===== src/rtl/dmac_sched_if.sv =====
// Scheduler handshake bundle: per-channel control inputs, grant and beat-completion signals.
// The DUT attaches through the slave modport; the channel/AHB side drives through master.
interface dmac_sched_if;
  logic [3:0] ch_req;
  logic [3:0] ch_en;
  logic [3:0] ch_prio;
  logic       beat_done;
  logic       beat_last;
  logic [3:0] grant;
  logic [1:0] grant_id;
  logic       busy;
  logic       start;
  logic [3:0] ch_done;

  modport master (
    output ch_req, ch_en, ch_prio, beat_done, beat_last,
    input  grant, grant_id, busy, start, ch_done
  );

  modport slave (
    input  ch_req, ch_en, ch_prio, beat_done, beat_last,
    output grant, grant_id, busy, start, ch_done
  );
endinterface


===== src/rtl/dmac_sched.sv =====
// DMA transfer scheduler: two-level priority with round-robin inside each level,
// per-grant beat quota, and a one-cycle release gap between bus owners.
module dmac_sched #(
  parameter int unsigned QUOTA = 8,
  parameter int unsigned CW    = 4
) (
  input  logic          clk,
  input  logic          rst,
  dmac_sched_if.slave   bus
);
  localparam int unsigned NCH = 4;
  localparam int unsigned IDW = 2;

  typedef enum logic [1:0] {S_IDLE, S_BUSY, S_REL} state_t;

  state_t         state_q, state_d;
  logic [NCH-1:0] grant_q, grant_d;
  logic [NCH-1:0] ch_done_q, ch_done_d;
  logic [IDW-1:0] grant_id_q, grant_id_d;
  logic [IDW-1:0] ptr_q, ptr_d;
  logic [CW-1:0]  cnt_q, cnt_d;
  logic           busy_q, busy_d;
  logic           start_q, start_d;

  logic [NCH-1:0] elig_c, hi_c, cand_c;
  logic [IDW-1:0] win_c;
  logic           win_vld_c;
  logic [CW:0]    cnt_inc_c;
  logic           abort_c, beat_rel_c;

  // Round-robin winner: scan from ptr+1 upward; the reverse loop lets the nearest candidate win.
  always_comb begin
    logic [IDW-1:0] idx;
    elig_c    = bus.ch_req & bus.ch_en;
    hi_c      = elig_c & bus.ch_prio;
    cand_c    = (|hi_c) ? hi_c : elig_c;
    win_c     = ptr_q;
    win_vld_c = 1'b0;
    idx       = ptr_q;
    for (int k = NCH; k >= 1; k--) begin
      idx = ptr_q + IDW'(k);
      if (cand_c[idx]) begin
        win_c     = idx;
        win_vld_c = 1'b1;
      end
    end
  end

  always_comb begin
    state_d    = state_q;
    grant_d    = grant_q;
    grant_id_d = grant_id_q;
    ptr_d      = ptr_q;
    cnt_d      = cnt_q;
    busy_d     = busy_q;
    start_d    = 1'b0;
    ch_done_d  = '0;

    cnt_inc_c  = {1'b0, cnt_q} + (CW+1)'(1);
    abort_c    = ~bus.ch_en[grant_id_q];
    beat_rel_c = bus.beat_done & (bus.beat_last
                                  | (cnt_inc_c == (CW+1)'(QUOTA))
                                  | ~bus.ch_req[grant_id_q]);

    case (state_q)
      S_IDLE, S_REL: begin
        if (win_vld_c) begin
          state_d    = S_BUSY;
          grant_d    = NCH'(1) << win_c;
          grant_id_d = win_c;
          ptr_d      = win_c;
          cnt_d      = '0;
          busy_d     = 1'b1;
          start_d    = 1'b1;
        end else begin
          state_d = S_IDLE;
        end
      end
      S_BUSY: begin
        if (bus.beat_done) cnt_d = CW'(cnt_inc_c);
        if (abort_c || beat_rel_c) begin
          state_d = S_REL;
          grant_d = '0;
          busy_d  = 1'b0;
          ch_done_d[grant_id_q] = bus.beat_done & bus.beat_last & bus.ch_en[grant_id_q];
        end
      end
      default: begin
        state_d = S_IDLE;
        grant_d = '0;
        busy_d  = 1'b0;
      end
    endcase
  end

  always_ff @(posedge clk or posedge rst) begin
    if (rst) begin
      state_q    <= S_IDLE;
      grant_q    <= '0;
      grant_id_q <= '0;
      ptr_q      <= IDW'(NCH - 1);
      cnt_q      <= '0;
      busy_q     <= 1'b0;
      start_q    <= 1'b0;
      ch_done_q  <= '0;
    end else begin
      state_q    <= state_d;
      grant_q    <= grant_d;
      grant_id_q <= grant_id_d;
      ptr_q      <= ptr_d;
      cnt_q      <= cnt_d;
      busy_q     <= busy_d;
      start_q    <= start_d;
      ch_done_q  <= ch_done_d;
    end
  end

  assign bus.grant    = grant_q;
  assign bus.grant_id = grant_id_q;
  assign bus.busy     = busy_q;
  assign bus.start    = start_q;
  assign bus.ch_done  = ch_done_q;
endmodule


===== src/flat_wrapper.sv =====
// flat-port wrapper written by rule: the top's interface ports become plain ports
module dmac_sched_flat 
#(
  parameter int unsigned QUOTA = 8,
  parameter int unsigned CW    = 4
)
  (clk, rst, bus_ch_req, bus_ch_en, bus_ch_prio, bus_beat_done, bus_beat_last, bus_grant, bus_grant_id, bus_busy, bus_start, bus_ch_done);
  dmac_sched_if bus_i ();
  input  logic clk;
  input  logic rst;
  input wire logic [$bits(bus_i.ch_req)-1:0] bus_ch_req;
  input wire logic [$bits(bus_i.ch_en)-1:0] bus_ch_en;
  input wire logic [$bits(bus_i.ch_prio)-1:0] bus_ch_prio;
  input wire logic [$bits(bus_i.beat_done)-1:0] bus_beat_done;
  input wire logic [$bits(bus_i.beat_last)-1:0] bus_beat_last;
  output wire logic [$bits(bus_i.grant)-1:0] bus_grant;
  output wire logic [$bits(bus_i.grant_id)-1:0] bus_grant_id;
  output wire logic [$bits(bus_i.busy)-1:0] bus_busy;
  output wire logic [$bits(bus_i.start)-1:0] bus_start;
  output wire logic [$bits(bus_i.ch_done)-1:0] bus_ch_done;
  assign bus_i.ch_req = bus_ch_req;
  assign bus_i.ch_en = bus_ch_en;
  assign bus_i.ch_prio = bus_ch_prio;
  assign bus_i.beat_done = bus_beat_done;
  assign bus_i.beat_last = bus_beat_last;
  assign bus_grant = bus_i.grant;
  assign bus_grant_id = bus_i.grant_id;
  assign bus_busy = bus_i.busy;
  assign bus_start = bus_i.start;
  assign bus_ch_done = bus_i.ch_done;
  dmac_sched #(.QUOTA(QUOTA), .CW(CW)) u_core (.clk(clk), .rst(rst), .bus(bus_i));
endmodule

===== config.mk =====
export PLATFORM = ihp-sg13g2
export DESIGN_NAME = dmac_sched_flat
export DESIGN_NICKNAME = d
export VERILOG_FILES = /design/src/rtl/dmac_sched_if.sv /design/src/rtl/dmac_sched.sv /design/src/flat_wrapper.sv
export SDC_FILE = /design/constraint.sdc
export NUM_CORES = 1
export LEC_CHECK = 0
export BUFFER_PORTS_ARGS = -buffer_cell sg13g2_buf_2
export CAP_MARGIN = 20
export CORE_ASPECT_RATIO = 1.25
export CORE_UTILIZATION = 35
export DETAILED_ROUTE_END_ITERATION = 12
export PLACE_DENSITY_LB_ADDON = 0.08
export SLEW_MARGIN = 0
export SYNTH_ARGS = -nofsm -noshare
export SYNTH_HDL_FRONTEND = slang
export SYNTH_SLANG_ARGS = --single-unit

===== constraint.sdc =====
create_clock -name clk -period 3.15 [get_ports clk]
set_input_delay 0.1575 -clock clk [delete_from_list [all_inputs] [get_ports clk]]
set_output_delay 0.1575 -clock clk [all_outputs]
set_load 0.05 [all_outputs]

; After elaboration in Yosys (flattened, before gate mapping)
; Index checks and enable logic that the tools add are counted.
; Widths: inputs -> output; s select.
[word_totals]
memories = 0
ram_bits = 0
mem_bits_ro = 0
latch_bits = 0
output_inout_bits = 12
regBits = 20
[op_classes]
reduce_logical = 9
bitwise_logic = 10
n_mul = 0
shifts = 1
div = 0
eq_ne = 6
mux = 38
magnitude_cmp = 6
add_sub_neg = 4
[op_table]
columns = operator, count
row1 = $mux 4, 7
row2 = $mux 1, 16
row3 = $pmux 4 s2, 2
row4 = $lt 2x3->1 const B, 5
row5 = $and 4x4->4, 3
row6 = $bmux 1 s2, 6
row7 = $mux 2, 4
row8 = $add 4x1->5 const B, 1
row9 = $eq 5x4->1 const B, 1
row10 = $add 2x2->2 const B, 2
row11 = $ne 2x1->1 const B, 2
row12 = $pmux 2 s2, 1
row13 = $reduce_and 2->1, 2
row14 = $reduce_or 4->1, 1
row15 = $shl 1x2->4 const A, 1
row16 = $and 1x1->1, 3
row17 = $reduce_and 3->1, 1
row18 = $add 2x1->2 const B, 1
row19 = $demux 1 s2, 1
row20 = $eq 2x1->1 const B, 1
row21 = $eq 2x2->1 const B, 1
row22 = $ge 2x1->1 const B, 1
row23 = $logic_not 2->1, 1
row24 = $ne 2x2->1 const B, 1
row25 = other kinds (7), 9

; Logic depth before layout (Yosys ltp)
; Gate-level depths: netlist (run 1).
[logic_depth]
depth_word = 12
mapped_depth = 9

; Worst setup path after synthesis (run 1)
; No wires, ideal clock.
[synth_path]
kind = in2reg
startpoint = input port bus_ch_prio[1]
endpoint = register u_core.cnt_q[1]
n_path_buf = 1
path_slack_ns = 1.956
arrival_ns = 1.077
path_stages = 8
cell_sequence = nand3_1 -> a21o_1 -> a221oi_1 -> a21o_1 -> buf_8 -> inv_8 -> nor2_2 -> a21o_1
[synth_between]
elab_chain_len = 11
word_cells_on_any_way = 17
cone_classes = eq/ne (1) / mux (13) / bitwise (1) / reduce/logical (2)
[synth_rtl]
columns = item, line_no
row1 = "start, declared", flat_wrapper.sv:13  ; input wire logic [$bits(bus_i.ch_prio)-1:0] bus_ch_prio;
row2 = $and 4x4->4 (*), dmac_sched.sv:35  ; hi_c = elig_c & bus.ch_prio;
row3 = $reduce_or 4->1, dmac_sched.sv:36  ; cand_c = (|hi_c) ? hi_c : elig_c;
row4 = $mux 4 (*), dmac_sched.sv:36
row5 = $bmux 1 s2, dmac_sched.sv:42  ; if (cand_c[idx]) begin
row6 = $mux 1 (not written as such), dmac_sched.sv:42
row7 = $mux 1 (3 in series), dmac_sched.sv:42
row8 = $mux 1 (*), dmac_sched.sv:42
row9 = $ne 2x1->1 (no line) (*), -
row10 = $reduce_and 3->1 (no line) (*), -
row11 = "end signal, assigned", dmac_sched.sv:111  ; cnt_q <= cnt_d;
row12 = "end, declared", dmac_sched.sv:21  ; logic [CW-1:0] cnt_q, cnt_d;
; Mark *: on every way between the ends. The rest lies on a longest branch, timed or not. The select of a mux whose other input is x is not followed.
; A chain may end at the register's enable or synchronous reset.

; Worst setup path after layout (run 1)
[layout_path]
startpoint = input port bus_ch_prio[1]
endpoint = register u_core.ptr_q[1]
[layout_between]
elab_chain_len = 10
word_cells_on_any_way = 19
cone_classes = mux (16) / bitwise (1) / reduce/logical (2)
[layout_rtl]
columns = item, line_no
row1 = $and 4x4->4 (*), dmac_sched.sv:35
row2 = $reduce_or 4->1, dmac_sched.sv:36
row3 = $mux 4 (*), dmac_sched.sv:36
row4 = $bmux 1 s2, dmac_sched.sv:42
row5 = $mux 1 (not written as such), dmac_sched.sv:42
row6 = $mux 1 (4 in series), dmac_sched.sv:42
row7 = $reduce_and 2->1 (no line), -
row8 = "end signal, assigned", dmac_sched.sv:101  ; ptr_q <= IDW'(NCH - 1);
row9 = "end signal, assigned", dmac_sched.sv:110  ; ptr_q <= ptr_d;
row10 = "end, declared", dmac_sched.sv:20  ; logic [IDW-1:0] ptr_q, ptr_d;
; Marks and branches as above.

==> impl_metrics.env, run 1 <==
export IMPL_status="finished, final reports clean"
export IMPL_drt_total_wl_um=4150
export IMPL_min_period_ns=1.42
export IMPL_io_buffers=27
export IMPL_drv_slew=0
export IMPL_cts_tree="done"
export IMPL_cp_slowest_cell="a21o_1"
export IMPL_cp_num_buf_inv=3
export IMPL_die_y_um=122
export IMPL_ant_nets=0
export IMPL_synth_top_flop_cell="dfrbpq_1"
export IMPL_path_clk_slew_ns=0.04
export IMPL_yosysTopAreaCell="dfrbpq_1"
export IMPL_yosysUniqueCellTypes=23
export IMPL_fin_crit_sh_pct=45.1
export IMPL_die_area_um2=12700
export IMPL_synth_area_um2=2100
export IMPL_critPathRequiredTime_ns=3.22
export IMPL_cts_resized=0
export IMPL_final_setup_tns_ns=0
export IMPL_setup_viol=0
export IMPL_areaGrowthSynthToFinish_pct=15.0
export IMPL_place_gp_congestion=0.522
export IMPL_critPathCaptureType="flop"
export IMPL_grt_overflow=0
export IMPL_power_mw=0.924
export IMPL_synth_area_per_cell_um2=15.8
export IMPL_first_pass_iters=4
export IMPL_leakage_nw=213
export IMPL_vias=1064
export IMPL_grt_setup_unrepaired="false"
export IMPL_crit_family="compound AO/OA/AOI/OAI gates"
export IMPL_cts_max_level=2
export IMPL_cts_setup_buffers=0
export IMPL_r2r_slack_ns=1.98
export IMPL_critical_path_class="input pin to flop"
export IMPL_dpl_hpwl_um=3480
export IMPL_startpoint_type="input pin"
export IMPL_final_layout_size_suffix_gt1_share_pct=20.4
export IMPL_hold_buffers=0
export IMPL_worst_slew_pin_slew_ns=0.292
export IMPL_seq_area_frac_synth_pct=46.6
export IMPL_slew_headroom_pct=88.3
export IMPL_antenna_found_initial=0
export IMPL_grt_pass1_vias=1063
export IMPL_skew_ns=0.00182
export IMPL_grt_max_degree=9
export IMPL_finalHoldWorstSlack_ns=0.238
export IMPL_drv_cap=0
export IMPL_num_rows=22
export IMPL_syn_nets=149
export IMPL_n_antenna_cell=0
export IMPL_die_w_um=104
export IMPL_grt_pass1_wl_um=6650
export IMPL_cts_buffers=5
export IMPL_hold_viol_final=0
export IMPL_fmax_ghz=0.704
export IMPL_hp_class="input pin to flop"
export IMPL_initial_utilization_pct=36.8
export IMPL_powerDensity_nw_per_um2=382
export IMPL_pin_count=28
export IMPL_wl_per_cell_um=24.8
export IMPL_drcViolationCount=0
export IMPL_drt_initial_drc_count=38
export IMPL_slowest_delay_ns=0.29
export IMPL_yosys_top_cells_count="dfrbpq_1, nand2_1, o21ai_1, a21oi_1, and2_1"
export IMPL_synthCells=133
export IMPL_fin_nets=185
export IMPL_cp_arrival_ns=1.49
export IMPL_clockRootBuffer="buf_4"
export IMPL_synth_top_cell_area_share_pct=46.6
export IMPL_drt_vias_per_instance=6.37
export IMPL_taps=0
export IMPL_cts_path_max_buffers=2
export IMPL_clk_latency_ns=0.18
export IMPL_irDropWorstVdd_uv=1220
export IMPL_synth_most_common_cell="dfrbpq_1"
export IMPL_path_max_fanout=7
export IMPL_fanout_violations=0
export IMPL_ys_ff_latch=20
export IMPL_synth_area_top_cells="dfrbpq_1, o21ai_1, a21o_1"
export IMPL_track_usage_pct=4.92
export IMPL_ys_warn_count=1
export IMPL_clock_sinks=20
export IMPL_crit_path_cell_trace="buf_2 > nand3_1 > a21o_1 > a221oi_1 > a21o_1 > inv_8 > buf_1 > nand3_1 > and2_1"
export IMPL_coreArea_um2=5710
-- where the power goes --
group	internal (mW)	switching, mW	total [mW]
Sequential	0.455	0.0498	0.505
Clock	0.0582	0.0522	0.111
Combinational	0.118	0.190	0.308
-- final cells by class --
type	instances	area (um2)
Clock buffer	5	72.6
Fill cell	369	3290
Inverter	10	67.1
Multi-Input combinational cell	100	1020
Sequential cell	20	980
Timing Repair Buffer	32	281
-- worst min-delay path, stage by stage --
cell and delay (ns):
buf_2 0.06, and3_1 0.10, nand2_1 0.05, nor2_1 0.03
-- through the flow --
step | setup slack (ns) | std cells | area (um2) | util (%)
floorplan | 1.96 | 133 | 2100 | -
global placement | 1.57 | 162 | 2350 | 41.1
detailed placement | 1.55 | 162 | 2350 | 41.1
CTS | 1.75 | 167 | 2420 | 42.4
global route | 1.58 | 167 | 2420 | 42.4
finish | 1.73 | 167 | 2420 | 42.4
-- sequential cells by signal (all words and copies together) (netlist names) --
register / flops
u_core.state_q: 2
u_core.cnt_q: 4
u_core.bus.grant: 4
u_core.bus.start: 1
u_core.bus.ch_done: 4
u_core.bus.grant_id: 2
u_core.ptr_q: 2
u_core.bus.busy: 1
-- logic make-up after synthesis --
| logic type | Yosys count | synth area share, % |
|---|---|---|
| buffers and inverters | 13 | 5.00 |
| xor gates and xnor gates | 1 | 0.690 |
| DFF | 20 | 46.6 |
| and+or+nand+nor | 62 | 27.1 |
| AOI/OAI and AO/OA | 35 | 17.0 |
| muxes | 2 | 3.62 |
-- placed cells by master, fill, tap and decap left out, drive strengths merged --
cell type / synthesis / layout
a21o: 8 / 8
a21oi: 10 / 10
a221oi: 1 / 1
a22oi: 3 / 3
and2: 10 / 10
and3: 5 / 5
buf: 3 / 37
dfrbpq: 20 / 20
inv: 10 / 10
mux4: 2 / 2
nand2: 13 / 13
nand2b: 4 / 4
nand3: 6 / 6
nand3b: 2 / 2
nand4: 9 / 9
nor2: 10 / 10
nor2b: 2 / 2
o21ai: 13 / 13
or3: 1 / 1
xnor2: 1 / 1
-- final timing paths --
kind                       cells past startpoint               endpoint                    from
min                                            4  u_core.bus.ch_done[2]           bus_beat_last
min in group asynchronous                      2  u_core.bus.ch_done[0]                     rst
min reg2reg                                    2    u_core.bus.grant[2]     u_core.bus.grant[2]
max in group asynchronous                      3        u_core.bus.busy                     rst
max reg2reg                                    5        u_core.bus.busy  u_core.bus.grant_id[1]
max                                            9        u_core.ptr_q[1]          bus_ch_prio[1]
-- layer usage --
| metal | wire length [um] | vias up | global-route usage (%) |
|---|---|---|---|
| Metal5 | 0 | - | 0 |
| Metal4 | 126 | 0 | 0 |
| Metal3 | 1890 | 23 | 7.68 |
| Metal2 | 2130 | 482 | 12.7 |
| Metal1 | - | 559 | - |
Note: power is estimated with default switching activity, not from simulation.
==> run 2, diff against run 1 <==
==> constraint.sdc (replaced) <==
create_clock -name clk -period 1.2 [get_ports clk]
set_input_delay 0.06 -clock clk [delete_from_list [all_inputs] [get_ports clk]]
set_output_delay 0.06 -clock clk [all_outputs]
set_load 0.05 [all_outputs]
==> impl_metrics.env, run 2 (synthesis results as in run 1) <==
export IMPL_die_w_um=104
export IMPL_critical_path_class="flop to flop"
export IMPL_hold_viol_final=0
export IMPL_grt_overflow=0
export IMPL_num_fill_cells=377
export IMPL_final_layout_size_suffix_gt1_share_pct=18.3
export IMPL_fin_crit_sh_pct=90.4
export IMPL_min_period_ns=1.08
export IMPL_grt_setup_unrepaired="false"
export IMPL_cts_max_level=2
export IMPL_crit_path_cell_trace="and3_1 > nand4_1 > a21oi_1 > a21oi_1 > buf_1 > a21o_1 > o21ai_1"
export IMPL_layout_commonest_cell="buf_1"
export IMPL_ant_nets=0
export IMPL_finalHoldWorstSlack_ns=0.136
export IMPL_wl_per_cell_um=23.6
export IMPL_antenna_found_initial=0
export IMPL_place_gp_congestion=0.529
export IMPL_grt_max_degree=9
export IMPL_postPlaceCellArea_um2=2570
export IMPL_drv_cap=0
export IMPL_critPathCaptureType="flop"
export IMPL_cts_path_max_buffers=2
export IMPL_cts_resized=0
export IMPL_n_antenna_cell=0
export IMPL_num_rows=22
export IMPL_final_cell_mix="buf_1, buf_2, dfrbpq_1, nand2_1, o21ai_1"
export IMPL_path_max_fanout=3
export IMPL_critPathRequiredTime_ns=1.26
export IMPL_initial_utilization_pct=36.8
export IMPL_drv_slew=0
export IMPL_setup_viol=0
export IMPL_pin_count=28
export IMPL_fmax_ghz=0.922
export IMPL_internal_power_mw=1.72
export IMPL_status="finished, final reports clean"
export IMPL_irDropWorstVdd_uv=2870
export IMPL_clockRootBuffer="buf_4"
export IMPL_fin_nets=215
export IMPL_regArea_um2=980
export IMPL_cts_tree="done"
export IMPL_worst_slew_pin_slew_ns=0.204
export IMPL_clk_latency_ns=0.19
export IMPL_clock_power_share_pct=11.6
export IMPL_die_area_um2=12700
export IMPL_vias=1161
export IMPL_hp_class="input pin to flop"
export IMPL_die_y_um=122
export IMPL_path_common_cell="a21oi_1"
export IMPL_track_usage_pct=5.53
export IMPL_drt_initial_drc_count=38
export IMPL_io_buffers=27
export IMPL_taps=0
export IMPL_areaGrowthSynthToFinish_pct=25.8
export IMPL_drt_vias_per_instance=5.89
export IMPL_drcViolationCount=0
export IMPL_fin_area_um2=2650
export IMPL_clock_sinks=20
export IMPL_first_pass_iters=4
export IMPL_startpoint_type="flop"
export IMPL_swShare_pct=31.7
export IMPL_cp_slowest_cell="dfrbpq_1"
export IMPL_final_setup_worst_slack_ns=0.116
export IMPL_comb_power_share_pct=36.8
export IMPL_coreArea_um2=5710
export IMPL_path_clk_slew_ns=0.04
export IMPL_cp_arrival_ns=1.15
export IMPL_grt_pass1_wl_um=7530
export IMPL_final_setup_tns_ns=0
export IMPL_fanout_violations=0
export IMPL_p_sw_mw=0.800
export IMPL_slew_headroom_pct=91.9
export IMPL_grt_pass1_vias=1246
export IMPL_leakage_nw=198
export IMPL_slowest_delay_ns=0.21
export IMPL_skew_ns=0.000758
export IMPL_multi_input_area_um2=1020
export IMPL_seq_power_share_pct=51.5
export IMPL_place_ws_ns=-0.0604
export IMPL_cts_buffers=5
export IMPL_dpl_hpwl_um=3890
export IMPL_powerDensity_nw_per_um2=953
export IMPL_drt_total_wl_um=4640
run 2: worst max-delay path, delay by kind of cell, from the launching register on:
family	cells	cell delay, ns
flip-flops	1	0.21
AND/OR/NAND/NOR	2	0.29
AO/OA/AOI/OAI	4	0.37
buffers and inverters	1	0.10
run 2: path summary, 6_finish.rpt:
path | from | to | slack (ns) | cells after the start
max | u_core.ptr_q[0] | u_core.bus.grant[1] | 0.12 | 7
min | bus_beat_last | u_core.bus.ch_done[2] | 0.14 | 4
max reg2reg | u_core.ptr_q[0] | u_core.bus.grant[1] | 0.12 | 7
min reg2reg | u_core.bus.grant[3] | u_core.bus.grant[3] | 0.30 | 2
max in group asynchronous | rst | u_core.bus.grant_id[1] | 0.72 | 3
min in group asynchronous | rst | u_core.bus.grant[1] | 0.24 | 2
run 2: area by class of cell:
cell class	instances	share of cell area [%]
repair buffers	62	19.2
inverters	10	2.54
flip-flops and latches	20	37.0
clock buffers	5	2.74
multi-input cells	100	38.5
run 2: timing repair:
action / CTS / global route
hold buffers: 0 / 0
setup buffers: 0 / 0
setup endpoints to repair: 0 / 1
run 2: layer usage:
| metal | wire, um | GRT usage, % | up-vias |
|---|---|---|---|
| Metal3 | 2060 | 8.54 | 29 |
| Metal1 | - | - | 620 |
| Metal4 | 117 | 0 | 0 |
| Metal5 | 0 | 0 | - |
| Metal2 | 2460 | 14.4 | 512 |
run 2: power by group through the flow:
stage / Clock, mW / Sequential, mW / Combinational (mW)
after floorplan: 0 / 1.48 / 0.446
after global placement: 0 / 1.30 / 0.934
after detailed placement: 0 / 1.31 / 0.942
after CTS: 0.304 / 1.30 / 0.938
after global routing: 0.326 / 1.32 / 1.03
final: 0.293 / 1.30 / 0.928
run 2: stage by stage:
stage	util (%)	power, mW	instances
after floorplan	-	1.93	133
after global placement	45.1	2.24	192
after detailed placement	45.1	2.25	192
after CTS	46.3	2.55	197
after global routing	46.3	2.67	197
final	46.3	2.52	197
==> run 3, diff against run 2 <==
--- a/config.mk
+++ b/config.mk
@@ -11,7 +11,7 @@
 export CORE_UTILIZATION = 35
 export DETAILED_ROUTE_END_ITERATION = 12
 export PLACE_DENSITY_LB_ADDON = 0.08
-export SLEW_MARGIN = 0
+export SLEW_MARGIN = 25
 export SYNTH_ARGS = -nofsm -noshare
 export SYNTH_HDL_FRONTEND = slang
 export SYNTH_SLANG_ARGS = --single-unit
==> constraint.sdc (replaced) <==
create_clock -name clk -period 1 [get_ports clk]
set_input_delay 0.05 -clock clk [delete_from_list [all_inputs] [get_ports clk]]
set_output_delay 0.05 -clock clk [all_outputs]
set_load 0.05 [all_outputs]
==> impl_metrics.env, run 3 (synthesis results as in run 1) <==
export IMPL_areaGrowthSynthToFinish_pct=36.2
export IMPL_initial_utilization_pct=36.8
export IMPL_critPathCaptureType="flop"
export IMPL_vias=1217
export IMPL_grt_max_degree=9
export IMPL_fin_nets=229
export IMPL_grt_pass1_wl_um=7590
export IMPL_drt_vias_per_instance=5.71
export IMPL_wl_per_cell_um=22.6
export IMPL_postPlaceCellArea_um2=2620
export IMPL_clock_sinks=20
export IMPL_worst_slew_pin_slew_ns=0.183
export IMPL_final_cells=213
export IMPL_hold_buffers=0
export IMPL_skew_ns=0.00358
export IMPL_slew_headroom_pct=92.7
export IMPL_leakage_nw=189
export IMPL_cts_buffers=5
export IMPL_cts_tree="done"
export IMPL_fmax_ghz=0.949
export IMPL_clockRootBuffer="buf_4"
export IMPL_finalHoldWorstSlack_ns=0.130
export IMPL_critical_path_class="flop to flop"
export IMPL_final_setup_tns_ns=-0.114
export IMPL_final_cell_mix="buf_1, buf_2, dfrbpq_1, o21ai_1, nand2_1"
export IMPL_drv_cap=0
export IMPL_num_fill_cells=355
export IMPL_hp_class="input pin to flop"
export IMPL_drcViolationCount=0
export IMPL_critPathRequiredTime_ns=1.06
export IMPL_pin_count=28
export IMPL_coreArea_um2=5710
export IMPL_taps=0
export IMPL_num_rows=22
export IMPL_track_usage_pct=5.59
export IMPL_cts_max_level=2
export IMPL_die_area_um2=12700
export IMPL_clk_latency_ns=0.19
export IMPL_cp_arrival_ns=1.12
export IMPL_hold_viol_final=0
export IMPL_r2r_slack_ns=-0.05
export IMPL_powerDensity_nw_per_um2=1110
export IMPL_violations="setup timing"
export IMPL_status="finished, violations left"
export IMPL_ant_nets=0
export IMPL_place_ws_ns=-0.205
export IMPL_path_clk_slew_ns=0.04
export IMPL_final_layout_size_suffix_gt1_share_pct=26.3
export IMPL_dp_cells=197
export IMPL_first_pass_iters=4
export IMPL_min_period_ns=1.05
export IMPL_multi_input_area_um2=1040
export IMPL_cts_path_max_buffers=2
export IMPL_finalCoreUtilization_pct=50.2
export IMPL_n_antenna_cell=0
export IMPL_startpoint_type="flop"
export IMPL_drt_initial_drc_count=65
export IMPL_dpl_hpwl_um=3880
export IMPL_final_setup_worst_slack_ns=-0.0540
export IMPL_irDropWorstVdd_uv=7300
export IMPL_fanout_violations=0
export IMPL_grt_overflow=0
export IMPL_path_max_fanout=4
export IMPL_die_y_um=122
export IMPL_fin_crit_sh_pct=105
export IMPL_grt_pass1_vias=1237
export IMPL_fin_area_um2=2860
export IMPL_die_w_um=104
export IMPL_regArea_um2=987
export IMPL_layout_commonest_cell="buf_1"
export IMPL_setup_viol=5
export IMPL_grt_setup_unrepaired="true"
export IMPL_power_mw=3.19
export IMPL_antenna_found_initial=0
export IMPL_drv_slew=0
export IMPL_drt_total_wl_um=4820
export IMPL_place_gp_congestion=0.515
export IMPL_io_buffers=27
-- run 3: layout make-up --
cell class | instances | share of cell area (%)
Multi-Input combinational cell | 100 | 36.4
Sequential cell | 20 | 34.5
Timing Repair Buffer | 76 | 23.7
Clock buffer | 7 | 3.04
Inverter | 10 | 2.34
-- run 3: worst max-delay path, cell delays in order, from the launching register on --
cell	delay [ns]
dfrbpq_2	0.20
and3_1	0.13
nand4_1	0.13
a21oi_1	0.11
a21oi_1	0.05
buf_2	0.10
a21o_1	0.12
o21ai_1	0.08
-- run 3: repair_timing --
item,in CTS,in global routing
pin swaps,6,16
setup buffers,5,5
resized for setup,5,12
endpoints found under the setup margin,7,14
-- run 3: final timing paths --
path,start,to,cells past startpoint
min reg2reg,u_core.bus.grant[2],u_core.bus.grant[2],2
min,bus_beat_last,u_core.bus.ch_done[2],4
min in group asynchronous,rst,u_core.bus.grant_id[0],2
max reg2reg,u_core.ptr_q[0],u_core.bus.grant[1],7
max,u_core.ptr_q[0],u_core.bus.grant[1],7
max in group asynchronous,rst,u_core.state_q[1],3
-- run 3: routing by layer --
layer	up-vias	wire [um]	part of all wire [%]	GRT usage [%]
Metal1	651	-	-	-
Metal5	-	0	0	0
Metal3	29	1960	41	7.82
Metal2	537	2660	55	15.5
Metal4	0	200	4.1	0.198
-- run 3: where the power goes --
part	switching, mW	internal (mW)
registers	0.116	1.45
clock network	0.178	0.206
logic	0.707	0.536
total	1.00	2.19
